`config.mk`:
```
export PLATFORM = asap7
export DESIGN_NAME = adsr_envelope
export DESIGN_NICKNAME = d
export VERILOG_FILES = /design/src/rtl/adsr_envelope.sv
export SDC_FILE = /design/constraint.sdc
export NUM_CORES = 1
export LEC_CHECK = 0
export ABC_CLOCK_PERIOD_IN_PS = 600
export BUFFER_PORTS_ARGS = -buffer_cell BUFx2_ASAP7_75t_R
export CAP_MARGIN = 20
export CORE_MARGIN = 1
export CORE_UTILIZATION = 50
export CORNER = TC
export DETAILED_ROUTE_END_ITERATION = 8
export GPL_TIMING_DRIVEN = 0
export PLACE_DENSITY_LB_ADDON = 0.05
export SETUP_SLACK_MARGIN = 5.0
export SLEW_MARGIN = 30
export SYNTH_ARGS = -nofsm -noshare
export SYNTH_HDL_FRONTEND = slang
export SYNTH_SLANG_ARGS = --single-unit
```
`constraint.sdc`:
```
# times in ps, capacitances in fF
create_clock -name clk_in -period 600 [get_ports clk_in]
set_input_delay 90 -clock clk_in [delete_from_list [all_inputs] [get_ports clk_in]]
set_output_delay 90 -clock clk_in [all_outputs]
set_load 0.5 [all_outputs]
```
`src/rtl/adsr_envelope.sv`:
```
// ADSR amplitude envelope with a two-stage sample scaling pipeline.
// A gate-driven state machine steps an 8-bit envelope level once per tick.
// Each offset-binary sample is scaled about midpoint 128 by that level.
module adsr_envelope #(
  parameter int TICK_CYCLES   = 100_000,
  parameter int ATTACK_STEP   = 4,
  parameter int DECAY_STEP    = 1,
  parameter int SUSTAIN_LEVEL = 192,
  parameter int RELEASE_STEP  = 2
) (
  input  logic       clk_in,
  input  logic       rst_in,
  input  logic       gate_in,
  input  logic [7:0] sample_in,
  output logic [7:0] dc_out,
  output logic [7:0] env_out,
  output logic [2:0] state_out,
  output logic       active_out
);

  typedef enum logic [2:0] {
    IDLE    = 3'd0,
    ATTACK  = 3'd1,
    DECAY   = 3'd2,
    SUSTAIN = 3'd3,
    RELEASE = 3'd4
  } state_t;

  localparam int CW = (TICK_CYCLES > 1) ? $clog2(TICK_CYCLES) : 1;
  localparam logic [CW-1:0]     TICK_LAST     = CW'(TICK_CYCLES - 1);
  localparam logic [8:0]        ATTACK_STEP9  = 9'(ATTACK_STEP);
  localparam logic signed [9:0] DECAY_STEP10  = 10'(DECAY_STEP);
  localparam logic signed [9:0] SUSTAIN10     = 10'(SUSTAIN_LEVEL);
  localparam logic [7:0]        SUSTAIN8      = 8'(SUSTAIN_LEVEL);
  localparam logic [7:0]        RELEASE_STEP8 = 8'(RELEASE_STEP);

  logic [CW-1:0]      cnt_reg;
  logic               gate_q_reg;
  state_t             state_reg, state_next;
  logic [7:0]         env_reg, env_next;
  logic               active_reg;
  logic signed [16:0] p_reg;
  logic [7:0]         dc_reg;

  logic               tick;
  logic               rise;
  logic [8:0]         attack_sum;
  logic signed [9:0]  decay_diff;
  logic signed [16:0] d17, e17, p_next;

  assign tick = (cnt_reg == TICK_LAST);
  assign rise = gate_in & ~gate_q_reg;

  // Free-running tick divider, wraps after TICK_CYCLES-1.
  always_ff @(posedge clk_in) begin
    if (rst_in || tick) begin
      cnt_reg <= '0;
    end else begin
      cnt_reg <= cnt_reg + 1'b1;
    end
  end

  // Next state and level: rise beats gate-low, gate-low beats the tick step.
  always_comb begin
    state_next = state_reg;
    env_next   = env_reg;
    attack_sum = {1'b0, env_reg} + ATTACK_STEP9;
    decay_diff = $signed({2'b00, env_reg}) - DECAY_STEP10;
    if (rise) begin
      // Retrigger keeps the current level so a held-over note does not click.
      state_next = ATTACK;
    end else if (!gate_in && (state_reg == ATTACK || state_reg == DECAY ||
                              state_reg == SUSTAIN)) begin
      state_next = RELEASE;
    end else if (tick) begin
      case (state_reg)
        IDLE: env_next = 8'd0;
        ATTACK: begin
          if (attack_sum >= 9'd255) begin
            env_next   = 8'd255;
            state_next = DECAY;
          end else begin
            env_next = attack_sum[7:0];
          end
        end
        DECAY: begin
          if (decay_diff <= SUSTAIN10) begin
            env_next   = SUSTAIN8;
            state_next = SUSTAIN;
          end else begin
            env_next = decay_diff[7:0];
          end
        end
        SUSTAIN: env_next = env_reg;
        RELEASE: begin
          if (env_reg <= RELEASE_STEP8) begin
            env_next   = 8'd0;
            state_next = IDLE;
          end else begin
            env_next = env_reg - RELEASE_STEP8;
          end
        end
        default: begin
          env_next   = 8'd0;
          state_next = IDLE;
        end
      endcase
    end
  end

  // Envelope state, level, activity flag and gate history.
  always_ff @(posedge clk_in) begin
    if (rst_in) begin
      state_reg  <= IDLE;
      env_reg    <= 8'd0;
      active_reg <= 1'b0;
      gate_q_reg <= 1'b0;
    end else begin
      state_reg  <= state_next;
      env_reg    <= env_next;
      active_reg <= (state_next != IDLE);
      gate_q_reg <= gate_in;
    end
  end

  // Signed product of (sample-128) and the currently registered level.
  assign d17    = $signed({9'b0, sample_in}) - 17'sd128;
  assign e17    = $signed({9'b0, env_reg});
  assign p_next = d17 * e17;

  // Two-stage scaling: product, then floor(p/256) re-centred on 128.
  always_ff @(posedge clk_in) begin
    if (rst_in) begin
      p_reg  <= '0;
      dc_reg <= 8'd128;
    end else begin
      p_reg  <= p_next;
      dc_reg <= 8'((p_reg >>> 8) + 17'sd128);
    end
  end

  assign dc_out     = dc_reg;
  assign env_out    = env_reg;
  assign state_out  = state_reg;
  assign active_out = active_reg;

endmodule

```
==> impl_metrics.py, run 1 <==
metrics = {
    "final_layout": {
        "diodes": 0,
        "layout_common_cells": "89 x INVx1, 57 x BUFx3, 56 x AND2x2",
        "drive_gt1_share_pct": 43.9,
        "area_delta_synth_final_pct": 16.5,
        "design_area_um2": 78.3,
        "finalNetCount": 718,
        "layout_commonest_cell": "INVx1",
        "largest_reg_flops": 17,
        "fin_cells": 753,
    },
    "yosys": {
        "synth_comb_area_leader": "simple AND/OR/NAND/NOR gates",
        "synthesis.area_um2": 67.2,
        "synth-seq-cells": 46,
        "yosysWarnings": 1,
        "synth-compound-area-share_pct": 17.0,
        "synth-simple-area-share_pct": 29.0,
        "ys_seq_area_share_pct": 19.9,
        "synth-xor-area-share_pct": 10.5,
        "synth_fp_nets": 635,
        "synthFlopType": "DFFHQNx1",
        "syn_avg_cell_area_um2": 0.115,
        "synthArstFlopShare_pct": 0,
        "synth_adder_area_share_pct": 14.0,
        "syn_inst": 585,
        "synth_cell_type_count": 33,
    },
    "worst_setup_path": {
        "cp-start-kind": "register",
        "path_common_cell": "BUFx3",
        "crit_path_cell_trace": "BUFx3 -> BUFx3 -> XNOR2x2 -> XNOR2x2 -> AND2x4 -> FAx1 -> INVx1 -> FAx1 -> INVx1 -> FAx1 -> BUFx3 -> BUFx3 -> OR3x1 -> NAND2x1 -> AO32x1 -> AO32x1 -> XNOR2x2 -> AND2x2",
        "crit_path_max_incr_delay_ps": 64,
        "critPathRequiredTime_ps": 659,
        "crit_path_max_fanout": 10,
        "cp-startpoint": "env_out[2]",
        "reg2reg_from": "env_out[2]",
        "path_delay_family": "buffers and inverters",
        "arrival_ps": 664,
        "critPathSlowestCell": "DFFHQNx1",
        "end_kind": "register",
        "crit_type": "reg2reg",
        "path_buf_inv": 6,
    },
    "floorplanning": {
        "die_h_um": 13.6,
        "core_um2": 131,
        "initial_core_util_pct": 51.3,
        "die_area_um2": 185,
        "chipWidth_um": 13.6,
        "std_cell_rows": 42,
        "ios": 31,
    },
    "sta": {
        "drv_slew": 0,
        "slew_headroom_pct": 69.3,
        "finalHoldViolations": 0,
        "setup_viol": 1,
        "period_share_pct": 101,
        "whs_ps": 43.6,
        "worstMarginPinSlew_ps": 98.1,
        "fmax_mhz": 1650,
        "worst_slack_ps": -5.09,
        "skew_ps": 4.80,
        "period_minus_slack_ps": 605,
        "rsz0062_at_grt": "yes",
    },
    "power_and_ir_drop": {
        "vdd_drop_max_uv": 1230,
        "power_w": 0.000164,
        "seqPwrFrac_pct": 56.3,
        "clkPwrFrac_pct": 34.2,
        "intPower_w": 0.000122,
        "switching_power_w": 0.0000420,
        "comb_power_share_pct": 9.5,
        "p_sw_share_pct": 25.6,
        "powerDensity_mw_per_mm2": 2090,
        "p_leak_nw": 92.3,
    },
    "cts": {
        "root_buffer": "BUFx4",
        "numClockSinks": 46,
        "cts_tree": "built",
        "clk_pin_slew_ps": 29,
        "cts_buffers": 5,
        "htreeDepth": 2,
        "ctsHoldBuffers": 0,
        "worstSkewPairLatency_ps": 60,
        "cts.path.max_buffers": 2,
    },
    "route": {
        "totalWireLength_um": 1310,
        "via_per_inst": 6.64,
        "first_iter_violations": 105,
        "wl_m2_um": 509,
        "dr.pass1.iters": 3,
        "highest-signal-layer": "M5",
        "m4_length_um": 110,
        "wl_per_cell_um": 1.73,
        "drc": 0,
        "wl_m3_um": 667,
        "ant_nets": 0,
        "vias": 4997,
    },
    "place": {
        "place_ws_ps": -122,
        "dp_hpwl_um": 1010,
        "gp_congestion": 0.535,
        "io_buffer_count": 26,
        "placedCellCount": 695,
        "placed_area_um2": 71.9,
    },
    "hold_path": {
        "min-delay-start": "p_reg[13]",
        "hold_path.class": "reg2reg",
    },
    "outcome": {
        "status": "complete, but fails checks",
        "violations": "negative setup slack",
    },
    "grt": {
        "grt_pass1_vias": 4651,
        "grt_max_degree": 15,
        "track_usage_pct": 9.10,
        "grt_overflow": 0,
        "grt_pass1_wl_um": 2160,
    },
    "run": {
        "cap_violations": 0,
    },
}
-- what timing repair did --
item / in CTS / in global routing
pin swaps: 27 / 20
gates resized for setup: 23 / 9
endpoints found under the setup margin: 8 / 6
setup buffers: 42 / 10
-- cell families (layout without fill, tap and decap cells) --
family,Yosys count,in the layout
buffers and inverters,126,210
AND/OR/NAND/NOR,219,219
XOR/XNOR,44,44
flip-flops,46,46
adder cells (fa/ha/maj),50,50
AO/OA/AOI/OAI,100,100
-- stage by stage --
step                      utilization, %  TNS, ps
after floorplan                        -     -211
final                               59.8    -5.09
after detailed placement            54.9     -651
after global placement              54.9     -595
after CTS                           58.9    -15.3
after global routing                59.8    -91.6
-- worst register-to-register path, stage by stage (launching register included) --
cell	delay (ps)
DFFHQNx1	64
BUFx3	25
BUFx3	28
XNOR2x2	40
XNOR2x2	29
AND2x4	27
FAx1	44
INVx1	20
FAx1	39
INVx1	18
FAx1	54
BUFx3	26
BUFx3	21
OR3x1	32
NAND2x1	12
AO32x1	32
AO32x1	38
XNOR2x2	39
AND2x2	19
-- layer usage --
metal	track usage [%]	vias up
M1	-	1972
M2	21.1	2786
M3	19.1	218
M4	2.26	21
M5	1.58	0
M6	0	0
M7	0	-
-- cell usage after synthesis, types with 2 or more instances --
library cell / instances / area (µm²)
AND4x1: 6 / 0.612
DFFHQNx1: 46 / 13.4
OAI21x1: 9 / 1.05
MAJx2: 11 / 1.44
OA21x2: 14 / 1.43
OR2x2: 17 / 1.49
XNOR2x2: 27 / 4.33
AO22x1: 3 / 0.394
AO21x1: 26 / 2.27
XOR2x2: 16 / 2.57
AO211x2: 2 / 0.467
OA211x2: 19 / 2.22
AND2x2: 62 / 5.42
AND3x1: 31 / 2.71
OR4x1: 11 / 1.12
NAND2x1: 39 / 3.41
BUFx2: 30 / 2.19
AO32x1: 7 / 0.816
FAx1: 39 / 7.96
NOR2x1: 28 / 2.45
INVx1: 95 / 4.16
AOI211x1: 2 / 0.350
AOI21x1: 11 / 1.28
OR3x1: 23 / 2.01
AO221x1: 3 / 0.437
-- final cells by class --
| cell class | instances | area [µm²] |
|---|---|---|
| inverter | 96 | 4.39 |
| multi-input combinational | 413 | 48.0 |
| buffer | 28 | 2.61 |
| tap | 84 | 2.45 |
| clock buffer | 7 | 0.787 |
| clock inverter | 1 | 0.102 |
| sequential | 46 | 13.4 |
| timing repair buffer | 78 | 6.62 |
| fill | 749 | 52.7 |
-- worst paths after layout --
kind,to,slack [ps],cells after the start
hold reg to reg,dc_out[5],44,1
hold / removal,dc_out[5],44,1
setup reg to reg,p_reg[14],-5,18
setup / recovery,p_reg[14],-5,18
-- power by group through the flow --
stage          clock network (W)  registers, W  logic (W)
3_3_place_gp                   0     0.0000961  0.0000153
3_5_place_dp                   0     0.0000962  0.0000154
4_1_cts                0.0000576     0.0000922  0.0000155
5_1_grt                0.0000606     0.0000922  0.0000165
6_report               0.0000561     0.0000922  0.0000156
2_1_floorplan                  0     0.0000960  0.0000118
(Power assumes the default switching activity.)
==> run 2: changes to the inputs <==
Settings changed: ABC_CLOCK_PERIOD_IN_PS 600 to unset, CORE_UTILIZATION 50 to 23.
Clock period 600 ps to 730 ps, I/O delays scaled along.
==> impl_metrics.py, run 2 (synthesized netlist as in run 1, its figures left out) <==
metrics = {
    "outcome": {
        "status": "complete, no violations",
    },
    "grt": {
        "grt_max_degree": 16,
        "track_usage_pct": 5.32,
        "grt_pass1_vias": 4479,
        "grt_pass1_wl_um": 2430,
        "grt_overflow": 0,
    },
    "worst_setup_path": {
        "path_buf_inv": 7,
        "arrival_ps": 731,
        "crit_path_max_fanout": 10,
        "crit_type": "reg2reg",
        "cp-start-kind": "register",
        "path_delay_family": "buffers and inverters",
        "critPathRequiredTime_ps": 779,
        "end_kind": "register",
        "crit_path_max_incr_delay_ps": 71,
        "cp-startpoint": "env_out[4]",
        "reg2reg_from": "env_out[4]",
        "r2r_slack_ps": 49,
        "ff2ff_path_depth": 20,
        "crit_path_cell_trace": "BUFx3 -> INVx1 -> BUFx2 -> AND2x2 -> FAx1 -> BUFx3 -> OR3x1 -> NAND2x1 -> AO32x1 -> FAx1 -> INVx1 -> FAx1 -> BUFx3 -> BUFx6f -> XNOR2x2 -> AO211x2 -> AO21x1 -> OA221x2 -> XOR2x2 -> NOR2x1",
        "r2r-end": "p_reg[13]",
        "critPathSlowestCell": "DFFHQNx1",
    },
    "sta": {
        "setup_viol": 0,
        "fmax_mhz": 1470,
        "skew_ps": 4.33,
        "slew_headroom_pct": 58.0,
        "whs_ps": 47.8,
        "worstMarginPinSlew_ps": 134,
        "drv_slew": 0,
        "rsz0062_at_grt": "no",
        "period_share_pct": 93.3,
        "period_minus_slack_ps": 681,
        "finalHoldViolations": 0,
    },
    "floorplanning": {
        "core_um2": 290,
        "chipWidth_um": 19.1,
        "ios": 31,
        "initial_core_util_pct": 23.2,
        "die_area_um2": 365,
        "std_cell_rows": 63,
        "die_h_um": 19.1,
    },
    "final_layout": {
        "layout_commonest_cell": "INVx1",
        "fin_cells": 759,
        "fin_util_pct": 25.8,
        "drive_gt1_share_pct": 39.3,
        "final.fill_count": 1339,
        "area_delta_synth_final_pct": 11.6,
        "diodes": 0,
        "finalNetCount": 682,
        "layout_common_cells": "95 x INVx1, 62 x AND2x2, 55 x BUFx2",
        "design_area_um2": 75.0,
        "largest_reg_flops": 17,
    },
    "power_and_ir_drop": {
        "p_leak_nw": 80.6,
        "intPower_w": 0.0000993,
        "p_sw_share_pct": 27.7,
        "switching_power_w": 0.0000380,
        "clkPwrFrac_pct": 35.5,
        "vdd_drop_max_uv": 586,
        "seqPwrFrac_pct": 55.1,
        "powerDensity_mw_per_mm2": 1830,
        "comb_power_share_pct": 9.4,
    },
    "route": {
        "vias": 4769,
        "via_per_inst": 6.28,
        "wl_per_cell_um": 2.07,
        "wl_m3_um": 750,
        "wl_m2_um": 707,
        "totalWireLength_um": 1570,
        "ant_nets": 0,
        "dr.pass1.iters": 3,
        "first_iter_violations": 92,
        "drc": 0,
        "m4_length_um": 87,
    },
    "hold_path": {
        "min_to": "dc_out[5]",
        "worstHoldPathCells": 1,
        "hold_path.class": "reg2reg",
        "min-delay-start": "p_reg[13]",
    },
    "run": {
        "cap_violations": 0,
    },
    "cts": {
        "root_buffer": "BUFx4",
        "numClockSinks": 46,
        "cts_tree": "built",
        "clk_pin_slew_ps": 31,
        "htreeDepth": 2,
        "worstSkewPairLatency_ps": 61,
        "cts.path.max_buffers": 2,
        "cts_buffers": 5,
    },
    "place": {
        "dp_hpwl_um": 1250,
        "io_buffer_count": 26,
        "gp_congestion": 0.537,
        "placed_area_um2": 72.8,
        "placedCellCount": 737,
    },
}
==> run 2: worst register-to-register path: cells and delay by family (launching register included) <==
| kind | cells | stage delay, ps |
|---|---|---|
| buf+inv | 7 | 184 |
| simple gates | 4 | 82 |
| compound gates | 4 | 126 |
| xor+xnor | 2 | 64 |
| fa+ha+maj | 3 | 142 |
| flops | 1 | 71 |
==> run 2: metrics by stage <==
| step | TNS, ps | worst slack [ps] | total power, W |
|---|---|---|---|
| 4_1_cts | 0 | 17.7 | 0.000140 |
| 6_report | 0 | 48.8 | 0.000137 |
| 5_1_grt | 0 | 6.80 | 0.000143 |
| 3_5_place_dp | -116 | -42.5 | 0.0000921 |
| 2_1_floorplan | 0 | 45.4 | 0.0000886 |
| 3_3_place_gp | -158 | -51.6 | 0.0000921 |
==> run 2: worst max-delay path by stage <==
stage	cells past startpoint	to	slack [ps]
after floorplan	17	p_reg[14]	45
after global placement	17	p_reg[14]	-52
after detailed placement	17	p_reg[14]	-42
after CTS	20	p_reg[14]	18
after global routing	16	p_reg[14]	7
final	20	p_reg[13]	49
==> run 2: layout make-up <==
cell class	count	area [µm²]	share of cell area (%)
plain buffers	30	2.20	2.93
clock buffers	6	0.714	0.952
clock inverters	2	0.190	0.253
inverters	96	4.21	5.62
multi-input cells	413	47.4	63.2
flip-flops and latches	46	13.4	17.9
well taps	126	3.67	4.90
repair buffers	40	3.18	4.24
==> run 2: what timing repair did <==
action / in CTS / in global routing
setup buffers: 7 / 7
resized for setup: 0 / 1
pin swaps: 4 / 4
hold buffers: 0 / 0
setup endpoints to repair: 5 / 4
==> run 2: power by group through the flow <==
stage | clock network, W | logic, W | registers, W
after global placement | 0 | 0.0000130 | 0.0000790
after floorplan | 0 | 0.00000965 | 0.0000789
after CTS | 0.0000512 | 0.0000131 | 0.0000757
final | 0.0000488 | 0.0000129 | 0.0000757
after detailed placement | 0 | 0.0000131 | 0.0000790
after global routing | 0.0000536 | 0.0000137 | 0.0000757
==> run 2: per-layer routing <==
layer	vias to the layer above	global-route usage, %	share of wire [%]
M7	-	0	0
M6	0	0	0
M5	0	1.00	1.5
M4	16	1.35	5.5
M3	183	10.4	48
M2	2670	13.0	45
M1	1900	-	-
==> run 3: changes to the inputs <==
Settings changed: CORE_ASPECT_RATIO set to 1.25.
==> impl_metrics.py, run 3 (synthesized netlist as in run 1, its figures left out) <==
metrics = {
    "outcome": {
        "status": "complete, no violations",
    },
    "grt": {
        "track_usage_pct": 5.55,
        "grt_overflow": 0,
        "grt_pass1_wl_um": 2530,
        "grt_max_degree": 14,
        "grt_pass1_vias": 4656,
    },
    "floorplanning": {
        "ios": 31,
        "die_h_um": 21.1,
        "core_um2": 288,
        "initial_core_util_pct": 23.4,
        "std_cell_rows": 70,
        "die_area_um2": 365,
        "chipWidth_um": 17.3,
    },
    "final_layout": {
        "layout_common_cells": "95 x INVx1, 62 x AND2x2, 55 x BUFx2",
        "drive_gt1_share_pct": 38.8,
        "design_area_um2": 74.8,
        "diodes": 0,
        "largest_reg_flops": 17,
        "area_delta_synth_final_pct": 11.2,
        "layout_commonest_cell": "INVx1",
        "finalNetCount": 677,
        "fin_cells": 767,
    },
    "route": {
        "totalWireLength_um": 1640,
        "vias": 4796,
        "wl_m3_um": 892,
        "wl_per_cell_um": 2.13,
        "first_iter_violations": 86,
        "ant_nets": 0,
        "via_per_inst": 6.25,
        "dr.pass1.iters": 3,
        "wl_m2_um": 655,
        "drc": 0,
        "m4_length_um": 60,
    },
    "worst_setup_path": {
        "r2r_slack_ps": 43,
        "crit_type": "reg2reg",
        "arrival_ps": 735,
        "end_kind": "register",
        "crit_path_max_fanout": 10,
        "cp-start-kind": "register",
        "critPathRequiredTime_ps": 778,
    },
    "cts": {
        "htreeDepth": 2,
        "cts_tree": "built",
        "ctsHoldBuffers": 0,
        "cts.path.max_buffers": 2,
        "numClockSinks": 46,
        "clk_pin_slew_ps": 26,
        "cts_buffers": 5,
        "worstSkewPairLatency_ps": 63,
        "root_buffer": "BUFx4",
    },
    "sta": {
        "slew_headroom_pct": 56.5,
        "rsz0062_at_grt": "no",
        "whs_ps": 46.2,
        "fmax_mhz": 1450,
        "drv_slew": 0,
        "period_share_pct": 94.2,
        "skew_ps": 7.22,
        "period_minus_slack_ps": 687,
        "setup_viol": 0,
        "worstMarginPinSlew_ps": 139,
        "finalHoldViolations": 0,
    },
    "place": {
        "io_buffer_count": 26,
        "gp_congestion": 0.519,
        "placedCellCount": 751,
        "placed_area_um2": 73.2,
        "dp_hpwl_um": 1320,
    },
    "power_and_ir_drop": {
        "comb_power_share_pct": 9.9,
        "intPower_w": 0.0000951,
        "clkPwrFrac_pct": 31.7,
        "p_sw_share_pct": 26.6,
        "switching_power_w": 0.0000344,
        "vdd_drop_max_uv": 614,
        "seqPwrFrac_pct": 58.5,
        "powerDensity_mw_per_mm2": 1730,
        "p_leak_nw": 79.2,
    },
    "hold_path": {
        "hold_path.class": "reg2reg",
    },
    "run": {
        "cap_violations": 0,
    },
}
[run 3: changes by cell type in the layout (fill, tap and decap cells not counted)]
| cell | change |
|---|---|
| BUFx3 | -5 |
| BUFx10 | -1 |
| BUFx4f | +1 |
| INVx6 | -1 |
[run 3: worst paths after layout]
| path | startpoint | endpoint | depth (start not counted) |
|---|---|---|---|
| setup / recovery | env_out[4] | p_reg[14] | 17 |
| hold / removal | p_reg[14] | dc_out[6] | 1 |
| setup reg to reg | env_out[4] | p_reg[14] | 17 |
| hold reg to reg | p_reg[14] | dc_out[6] | 1 |
[run 3: area by class of cell]
| type | instances | area (µm²) |
|---|---|---|
| buffer | 30 | 2.20 |
| clock buffer | 6 | 0.627 |
| clock inverter | 1 | 0.0729 |
| fill | 1384 | 213 |
| inverter | 96 | 4.21 |
| multi-input combinational | 413 | 47.4 |
| sequential | 46 | 13.4 |
| tap | 140 | 4.08 |
| timing repair buffer | 35 | 2.74 |
[run 3: timing repair]
| item | in CTS | in global routing |
|---|---|---|
| resized for setup | 0 | 1 |
| endpoints found under the setup margin | 6 | 3 |
| setup buffers | 6 | 3 |
| cloned | 0 | 0 |
| pin swaps | 4 | 3 |
[run 3: power groups by stage]
stage | Clock (W) | Combinational (W) | Sequential [W]
2_1_floorplan | 0 | 0.00000965 | 0.0000789
3_3_place_gp | 0 | 0.0000130 | 0.0000790
3_5_place_dp | 0 | 0.0000130 | 0.0000790
4_1_cts | 0.0000425 | 0.0000130 | 0.0000758
5_1_grt | 0.0000446 | 0.0000137 | 0.0000758
6_report | 0.0000411 | 0.0000128 | 0.0000758
[run 3: metrics by stage]
step / setup WS, ps / setup TNS [ps] / power (W) / util, %
finish: 42.5 / 0 / 0.000130 / 26.0
global route: 6.17 / 0 / 0.000134 / 26.0
global placement: -51.5 / -166 / 0.0000920 / 25.4
floorplan: 45.4 / 0 / 0.0000886 / -
CTS: 11.7 / 0 / 0.000131 / 25.9
detailed placement: -48.3 / -152 / 0.0000920 / 25.4
[run 3: worst max-delay path, stage by stage (launching register included)]
cell	delay, ps
DFFHQNx1	62
BUFx3	35
INVx1	18
BUFx2	35
AND2x2	31
FAx1	67
XOR2x2	49
FAx1	41
INVx1	20
FAx1	73
OR2x2	42
AND2x2	24
NAND2x1	9
AO221x1	33
AO32x1	35
AO32x1	43
XNOR2x2	33
AND2x2	19
[run 3: layer usage]
metal	vias to the layer above	share of wire, %	GRT usage (%)
M1	1889	-	-
M2	2749	40	12.0
M3	138	55	12.4
M4	20	3.7	0.894
M5	0	1.7	1.36
M6	0	0	0
M7	-	0	0
